$ cat config.mk
export PLATFORM = asap7
export DESIGN_NAME = axis_match_unpack
export DESIGN_NICKNAME = d
export VERILOG_FILES = /design/src/rtl/orb_match_pkg.sv /design/src/rtl/match_fifo.sv /design/src/rtl/axis_match_unpack.sv
export SDC_FILE = /design/constraint.sdc
export NUM_CORES = 1
export LEC_CHECK = 0
export ABC_AREA = 1
export BUFFER_PORTS_ARGS = -buffer_cell BUFx3_ASAP7_75t_R
export CAP_MARGIN = 20
export CORE_MARGIN = 1
export CORE_UTILIZATION = 30
export CORNER = BC
export DETAILED_ROUTE_END_ITERATION = 6
export MAX_ROUTING_LAYER = M5
export SYNTH_ARGS = -nofsm -noshare
export SYNTH_HDL_FRONTEND = slang
export SYNTH_SLANG_ARGS = --single-unit
$ cat constraint.sdc
# times in ps, capacitances in fF
create_clock -name s_axis_aclk -period 410 [get_ports s_axis_aclk]
set_input_delay 20.5 -clock s_axis_aclk [delete_from_list [all_inputs] [get_ports s_axis_aclk]]
set_output_delay 20.5 -clock s_axis_aclk [all_outputs]
set_load 5 [all_outputs]
$ cat src/rtl/orb_match_pkg.sv
// Shared types for the ORB match record decoder.
// Record widths, phase encoding and the saturating counter helper.
package orb_match_pkg;

  localparam int MATCH_W = 40;
  localparam int HALF_W  = 20;

  typedef enum logic {
    PH_HI = 1'b0,
    PH_LO = 1'b1
  } phase_t;

  typedef struct packed {
    logic               last;
    logic [MATCH_W-1:0] data;
  } match_rec_t;

  function automatic logic [15:0] sat_inc(input logic [15:0] v);
    return (v == 16'hffff) ? v : v + 16'd1;
  endfunction

endpackage

$ cat src/rtl/match_fifo.sv
// First-word-fall-through record FIFO.
// Head word is visible whenever the FIFO is non-empty.
module match_fifo
  import orb_match_pkg::*;
#(
  parameter int DEPTH = 16
) (
  input  logic             clk,
  input  logic             rst,
  input  logic             wr_en,
  input  logic [MATCH_W:0] wr_data,
  output logic             full,
  input  logic             rd_en,
  output logic [MATCH_W:0] rd_data,
  output logic             empty
);

  localparam int AW = $clog2(DEPTH);
  localparam logic [AW:0] FULL_CNT = (AW + 1)'(DEPTH);

  logic [MATCH_W:0] mem [DEPTH];
  logic [AW-1:0]    wp_q;
  logic [AW-1:0]    rp_q;
  logic [AW:0]      cnt_q;
  logic             wr;
  logic             rd;

  assign full  = cnt_q == FULL_CNT;
  assign empty = cnt_q == '0;
  assign wr    = wr_en & ~full;
  assign rd    = rd_en & ~empty;

  // Gate the head so stale memory never shows on an empty FIFO.
  assign rd_data = empty ? '0 : mem[rp_q];

  always_ff @(posedge clk) begin
    if (wr) begin
      mem[wp_q] <= wr_data;
    end
  end

  always_ff @(posedge clk or posedge rst) begin
    if (rst) begin
      wp_q  <= '0;
      rp_q  <= '0;
      cnt_q <= '0;
    end else begin
      if (wr) begin
        wp_q <= wp_q + 1'b1;
      end
      if (rd) begin
        rp_q <= rp_q + 1'b1;
      end
      unique case ({wr, rd})
        2'b10:   cnt_q <= cnt_q + 1'b1;
        2'b01:   cnt_q <= cnt_q - 1'b1;
        default: cnt_q <= cnt_q;
      endcase
    end
  end

endmodule

$ cat src/rtl/axis_match_unpack.sv
// Reassembles 20-bit AXI-Stream halves into 40-bit match records,
// drops idle records and buffers the rest for the PS reader.
module axis_match_unpack
  import orb_match_pkg::*;
#(
  parameter int FIFO_DEPTH = 16,
  parameter int DROP_ZERO  = 1
) (
  input  logic               s_axis_aclk,
  input  logic               s_axis_areset,
  input  logic [31:0]        s_axis_tdata,
  input  logic [3:0]         s_axis_tkeep,
  input  logic               s_axis_tlast,
  input  logic               s_axis_tvalid,
  output logic               s_axis_tready,
  output logic [MATCH_W-1:0] m_match_data,
  output logic               m_match_last,
  output logic               m_match_valid,
  input  logic               m_match_ready,
  input  logic               clr,
  output logic [15:0]        rec_cnt,
  output logic [15:0]        skip_cnt,
  output logic               frame_irq,
  output logic               err_odd
);

  phase_t             ph_q;
  phase_t             ph_d;
  logic               rdy_q;
  logic [HALF_W-1:0]  hi_q;
  logic [MATCH_W-1:0] rec;
  match_rec_t         push_rec;
  match_rec_t         head;
  logic [MATCH_W:0]   head_bits;
  logic               hs;
  logic               keep_ok;
  logic               keep_rec;
  logic               push;
  logic               skip;
  logic               odd;
  logic               latch_hi;
  logic               full;
  logic               empty;
  logic               unused_colour;

  assign unused_colour = ^s_axis_tdata[31:HALF_W];

  // Full only gates the low half, so a held-off reader never loses data.
  assign s_axis_tready = rdy_q & ((ph_q == PH_HI) | ~full);
  assign hs            = s_axis_tvalid & s_axis_tready;
  assign keep_ok       = s_axis_tkeep == 4'hf;
  assign rec           = {hi_q, s_axis_tdata[HALF_W-1:0]};
  assign push_rec      = '{last: s_axis_tlast, data: rec};
  assign keep_rec      = (rec != '0) | (DROP_ZERO == 0) | s_axis_tlast;

  always_ff @(posedge s_axis_aclk or posedge s_axis_areset) begin
    if (s_axis_areset) begin
      ph_q <= PH_HI;
    end else begin
      ph_q <= ph_d;
    end
  end

  always_comb begin
    ph_d     = ph_q;
    push     = 1'b0;
    skip     = 1'b0;
    odd      = 1'b0;
    latch_hi = 1'b0;
    if (hs && keep_ok) begin
      unique case (ph_q)
        PH_HI: begin
          if (s_axis_tlast) begin
            odd = 1'b1;
          end else begin
            latch_hi = 1'b1;
            ph_d     = PH_LO;
          end
        end
        PH_LO: begin
          ph_d = PH_HI;
          push = keep_rec;
          skip = ~keep_rec;
        end
        default: ph_d = PH_HI;
      endcase
    end
  end

  always_ff @(posedge s_axis_aclk or posedge s_axis_areset) begin
    if (s_axis_areset) begin
      rdy_q     <= 1'b0;
      hi_q      <= '0;
      rec_cnt   <= '0;
      skip_cnt  <= '0;
      frame_irq <= 1'b0;
      err_odd   <= 1'b0;
    end else begin
      rdy_q     <= 1'b1;
      frame_irq <= hs & s_axis_tlast;
      if (latch_hi) begin
        hi_q <= s_axis_tdata[HALF_W-1:0];
      end
      if (clr) begin
        rec_cnt  <= '0;
        skip_cnt <= '0;
        err_odd  <= 1'b0;
      end else begin
        if (push) begin
          rec_cnt <= sat_inc(rec_cnt);
        end
        if (skip) begin
          skip_cnt <= sat_inc(skip_cnt);
        end
        if (odd) begin
          err_odd <= 1'b1;
        end
      end
    end
  end

  match_fifo #(
    .DEPTH(FIFO_DEPTH)
  ) u_fifo (
    .clk    (s_axis_aclk),
    .rst    (s_axis_areset),
    .wr_en  (push),
    .wr_data(push_rec),
    .full   (full),
    .rd_en  (m_match_ready),
    .rd_data(head_bits),
    .empty  (empty)
  );

  assign head          = match_rec_t'(head_bits);
  assign m_match_data  = head.data;
  assign m_match_last  = head.last;
  assign m_match_valid = ~empty;

endmodule

After elaboration in Yosys (flattened, before gate mapping)
Memory sizes are Yosys's and may differ from the RTL's.
Index checks and enable logic that the tools add are counted.
- bitwise operators: 11
- equality and inequality tests: 8
- add/sub/neg operators: 6
- reductions and logical operators: 9
- mux-type cells: 23
- operator list (cell ; count):
    16-bit 2-to-1 mux ; 6
    41-bit 2-to-1 mux ; 1
    40-bit nonzero test ; 1
    16-bit by 1-bit adder with 16-bit output (second input constant) ; 2
    16-bit == test (second input constant) ; 2
    1-bit 2-to-1 mux ; 14
    5-bit case mux with 2 select lines ; 1
    4-bit by 1-bit adder with 4-bit output (second input constant) ; 2
    2-bit nonzero test ; 4
    5-bit by 1-bit adder with 5-bit output (second input constant) ; 1
    1-bit bitwise AND ; 5
    5-bit == test (second input constant) ; 1
    5-bit logical NOT ; 1
    5-bit by 1-bit subtractor with 5-bit output (second input constant) ; 1
    4-bit == test (second input constant) ; 1
    2-bit inequality test (second input constant) ; 2
    1-bit NOT ; 4
    2-bit AND reduction ; 2
    2-bit by 1-bit == test with 1-bit output (second input constant) ; 1
    2-bit == test (second input constant) ; 1
    1-bit OR ; 2
    1-bit case mux with 2 select lines ; 1
    1-bit logical AND ; 1
- output and inout bits: 77
- flip-flop bits (word level): 69
- memory bits (writable): 656
- memories kept: 1
- input port bits: 42
- logic and storage cells: 68
- memory list (memory ; words ; bits a word ; read ports ; clocked after memory_dff ; write ports ; line ; RTL):
    u_fifo.mem ; 16 ; 41 ; 1 ; 0 ; 1 ; match_fifo.sv:21 ; logic [MATCH_W:0] mem [DEPTH];

Longest topological paths before layout
- word-level depth: 10
- mapped depth: 14
- mapped depth without buffers: 12

Cells and area by module
From an unflattened synthesis, not the netlist that was laid out.
- cells, all modules: 4498
- area total of the unflattened synthesis: 565.033 um2
- by module, submodules not included (module ; seq. area each (um2) ; area each (um2) ; times used ; cells each):
    match_fifo ; 196.218 ; 506.247 ; 1 ; 4030
    axis_match_unpack ; 21.228 ; 58.787 ; 1 ; 468

Worst setup path after synthesis
Ideal clock, no wire load.
- path type: register to register
- start point: register rec_cnt[0]
- end point: register rec_cnt[0]
- setup time: 15.0 ps
- arrival: 259.8 ps
- cell stages (with the launch flop): 12
- slack: 135.2 ps
- path buffers: 1
- data required time: 395.0 ps
- clock period less this slack: 274.8 ps
- cell sequence: DFFASRHQNx1 > NOR2x2 > NAND3x2 > NOR3x1 > NAND3x2 > NOR3x2 > NAND3x1 > NOR2x1 > AOI21x1 > BUFx4f > NOR2x1 > NOR2x1
- word-level cells in the longest chain between the ends: 4
- RTL lines (element ; line ; RTL):
    from (decl) ; axis_match_unpack.sv:21 ; output logic [15:0] rec_cnt,
    from (signal assigned) ; axis_match_unpack.sv:110 ; rec_cnt <= sat_inc(rec_cnt);
    16-bit by 1-bit adder with 16-bit output ; orb_match_pkg.sv:19 ; return (v == 16'hffff) ? v : v + 16'd1;
    16-bit 2-to-1 mux ; orb_match_pkg.sv:19 ;
    16-bit 2-to-1 mux ; axis_match_unpack.sv:109 ; if (push) begin
    16-bit 2-to-1 mux ; axis_match_unpack.sv:104 ; if (clr) begin
Several ways; a longest one is shown, not always the timed one. The select of a mux whose other input is x is not followed.
A chain may end at the register's enable or synchronous reset.

Worst setup path after layout
- start point: register u_fifo.rp_q[0]
- end point: output m_match_data[22]
- word-level cells in the longest chain between the ends: 2
- RTL lines (element ; line ; RTL):
    from (decl) ; match_fifo.sv:23 ; logic [AW-1:0] rp_q;
    from (signal assigned) ; match_fifo.sv:52 ; rp_q <= rp_q + 1'b1;
    memory read 16 x 41 bit ; - ;
    41-bit 2-to-1 mux ; match_fifo.sv:34 ; assign rd_data = empty ? '0 : mem[rp_q];
    to (decl) ; axis_match_unpack.sv:16 ; output logic [MATCH_W-1:0] m_match_data,
No other way between the ends.

==> key figures <==
Placement
  – Dpl cells: ~4200
  – DP Area: slightly above 500 um2
  – PortBufs: 106
  – Detailed placement HPWL: 7060 um
  – Gpl congestion: 0.597

Global route
  – Global-route wire length before repair: approximately 18000 um
  – Vias in the first global route: roughly 29000
  – Total GRT Usage: 9.92%
  – Largest net degree at the start of global routing: 167
  – Global route overflow: 0

Setup path
  – Crit end category: primary output
  – R2r worst-path depth: 12
  – Worst Path Max Fanout: 67
  – Worst endpoint required time: approximately 400 ps
  – Crit start category: flip-flop
  – RR Startpoint: hi_q[7]$_DFFE_PP0P_
  – Crit path kind: flip-flop to primary output
  – Worst Setup SP: u_fifo.rp_q[0]$_DFFE_PP0P_
  – R2R Path End: u_fifo.mem[9][11]$_DFFE_PP_
  – Most frequent CP cell: AO21x1
  – Arrival time worst endpoint: 369 ps
  – Worst-path cell chain: BUFx6f -> BUFx6f -> AO21x1 -> AO21x1 -> AND2x2 -> AO21x1 -> AO21x1 -> AOI21x1 -> BUFx3
  – CP max-delay cell: DFFASRHQNx1
  – R2R Setup Slk: 34 ps
  – Crit-path max cell delay: 51 ps

Synth
  – Synth cell types: 34
  – Syn Inst Count: around 3800
  – Synth top area share: 38.3%
  – Top cells by area, synth: DFFHQNx1 38%, AO21x1 19%, OA21x2 9.9%, NAND2x1 9.4%, DFFASRHQNx1 5.2%
  – Mapped cell area: 500 um2
  – YS warnings: 1
  – Avg Inst Size Synth: 0.130 um2
  – Sequential area share after synthesis: 43.5%
  – Synthesized flop and latch total: 725
  – Post-synth top area cell: DFFHQNx1

STA
  – Max_slew headroom: 41.6%
  – Final Hold Vio Count: 0
  – Fin crit share: approximately 95%
  – Least-Margin Pin Slew: 187 ps
  – Max-slew violation count: 0
  – Setup TNS: 0 ps
  – Unrepaired setup endpoints after global routing: false
  – Max Clk Rate: 2570 MHz
  – Setup-failing EPs final: 0
  – Clk_skew: 8.16 ps
  – Shortest period the worst path allows: 389 ps

Routing
  – Total number of vias: 33800
  – Routed WL: about 12000 um
  – Post-DRT Antenna Nets: 0
  – Post-DR wirelength/cell: 2.81 um
  – DR iter-0 viols: 666
  – Vias/cell: ~7.9
  – Pre-Repair DR Iteration Count: 4
  – Residual DRC: 0

Power
  – Net Sw Power: about 3.2 mW
  – Int Pwr: 5.65 mW
  – Pwr Total: between 8 and 9 mW
  – Sequential fraction of design power: 30.7%
  – Logic pwr share: between 40% and 50%
  – Switching Share: 36.1%
  – Peak supply drop: 8220 uV
  – PD cells: 16700 nW/um2
  – Static leakage: 337 nW
  – Clk pwr share: 23.3%

Hold path
  – Worst hold path class: input pin to flip-flop
  – Hold Path Cell Cnt: 4
  – Hold Path Sink: hi_q[18]$_DFFE_PP0P_
  – Min-Delay Startpoint: s_axis_tdata[18]

Floorplanning
  – Row cnt: 150
  – Num ports: 119
  – Core Region: 1650 um2
  – Die ar.: 1830 um2
  – Die Y: 42.8 um
  – Die width: 42.8 um
  – Initial Utilization: between 30% and 40%

Clock tree
  – Post-CTS setup buffer count: 0
  – Clk buf depth: 3
  – Clock latency on the worst-skew pair: between 70 and 80 ps
  – Post-CTS resize count: 0
  – Num CTS Buffers: 40
  – CTS Root Cell: BUFx8
  – CTS HTree Levels: 2
  – CTS tree: done
  – Clock slew at reported path FFs: 14 ps
  – Sink Count: about 730

Cells and area
  – Area Growth Syn to Fin: 5.86%
  – Share of cells above drive strength 1: 25.2%
  – # fillers: 7381
  – Final nets: 3927
  – Ant. Diodes: 0
  – Final non-filler cell total: 4290
  – Most frequent cells in the layout: 1079 x AO21x1, 656 x DFFHQNx1, 536 x NAND2x1
  – Commonest non-fill, non-tap cell in the layout: AO21x1
  – Cell area after layout: ~530 um2

Status
  – Status: finished, final reports clean

Job
  – Maxcap violations: 0
[timing repair]
item / 4_1_cts / 5_1_grt
hold buffers: 59 / 0
endpoints found under the setup margin: 0 / 0
hold endpoints to repair: 431 / 0
[how the worst max path moves through the flow]
stage                                        end  slack (ps)
floorplan                 rec_cnt[0]$_DFFE_PP0P_         135
finish                          m_match_data[22]          21
CTS                             m_match_data[25]          26
global placement    u_fifo.mem[10][25]$_DFFE_PP_          41
detailed placement    u_fifo.mem[8][9]$_DFFE_PP_          41
global route                    m_match_data[22]           9
[logic make-up after synthesis]
family,Yosys count,share of synthesized area [%]
compound gates,1646,30.7
xor+xnor,31,0.995
fa+ha+maj,1,0.0408
buf+inv,454,6.67
flops,725,43.5
other cells,1,0.00875
simple gates,984,18.0
[metrics by stage]
step | hold WS [ps] | util (%) | worst slack (ps)
2_1_floorplan | 19.8 | - | 135
3_3_place_gp | 35.8 | 30.8 | 41.3
3_5_place_dp | 36.5 | 30.8 | 41.0
4_1_cts | 0.0535 | 32.0 | 25.9
5_1_grt | 0.705 | 32.0 | 8.75
6_report | 5.51 | 32.0 | 20.9
[final cells by class]
| class | count | area [um2] | share of cell area [%] |
|---|---|---|---|
| timing repair buffer | 279 | 26.8 | 5.06 |
| multi-input combinational | 2662 | 249 | 47.1 |
| clock buffer | 64 | 15.9 | 3.00 |
| sequential | 725 | 217 | 41.1 |
| inverter | 106 | 5.00 | 0.945 |
| tap | 376 | 11.0 | 2.07 |
| clock inverter | 8 | 0.773 | 0.146 |
| tie | 70 | 3.06 | 0.579 |
[power groups by stage]
stage	registers [mW]	clock network, mW	logic (mW)
after floorplan	2.80	0	3.29
after global placement	2.81	0	4.04
after detailed placement	2.81	0	4.04
after CTS	2.72	2.08	4.06
after global routing	2.72	2.16	4.25
final	2.72	2.06	4.06
[sequential cells by signal, indices dropped and copies added (netlist names), 4 cells and up]
name          flops
u_fifo.rp_q       4
u_fifo.cnt_q      5
rec_cnt          16
hi_q             20
u_fifo.wp_q       4
skip_cnt         16
u_fifo.mem      656
[cells in the mapped netlist]
cell type    instances
DFFASRHQNx1         69
AND3x1              20
AND3x2               1
NAND3x2              2
DFFHQNx1           656
TIEHIx1              1
NOR2x2               2
AND2x2              73
AND5x1               1
NAND2x2             12
NOR3x2               1
XOR2x2              29
OAI21x1             11
INVx3                1
BUFx3               44
OAI22x1              1
AOI21x1             69
OR3x1                1
NOR3x1              12
OA21x2             485
AO21x1            1079
NAND3x1             21
AOI211x1             1
FAx1                 1
BUFx2              264
AND3x4               1
BUFx6f              22
INVx1               88
BUFx4f              18
NOR2x1             292
NAND2x1            539
AND4x1               6
INVx2               17
XNOR2x2              2
[critical path, delay by kind of cell (launching register included)]
kind	cells	cell delay [ps]
buffers and inverters	3	94
DFF	1	51
AOI/OAI and AO/OA	5	93
and+or+nand+nor	1	14
[layer usage]
layer  wire (um)  part of all wire, %  GRT usage, %  vias to the layer above
M5           153                  1.3         0.815                        0
M7             0                    0             -                        -
M1             -                    -             -                    12800
M3          5660                   47          15.1                     1579
M4          1040                  8.6          1.89                      134
M6             0                    0             -                        0
M2          5220                   43          19.3                    19300
No activity file was read; power rests on OpenSTA's default activity.
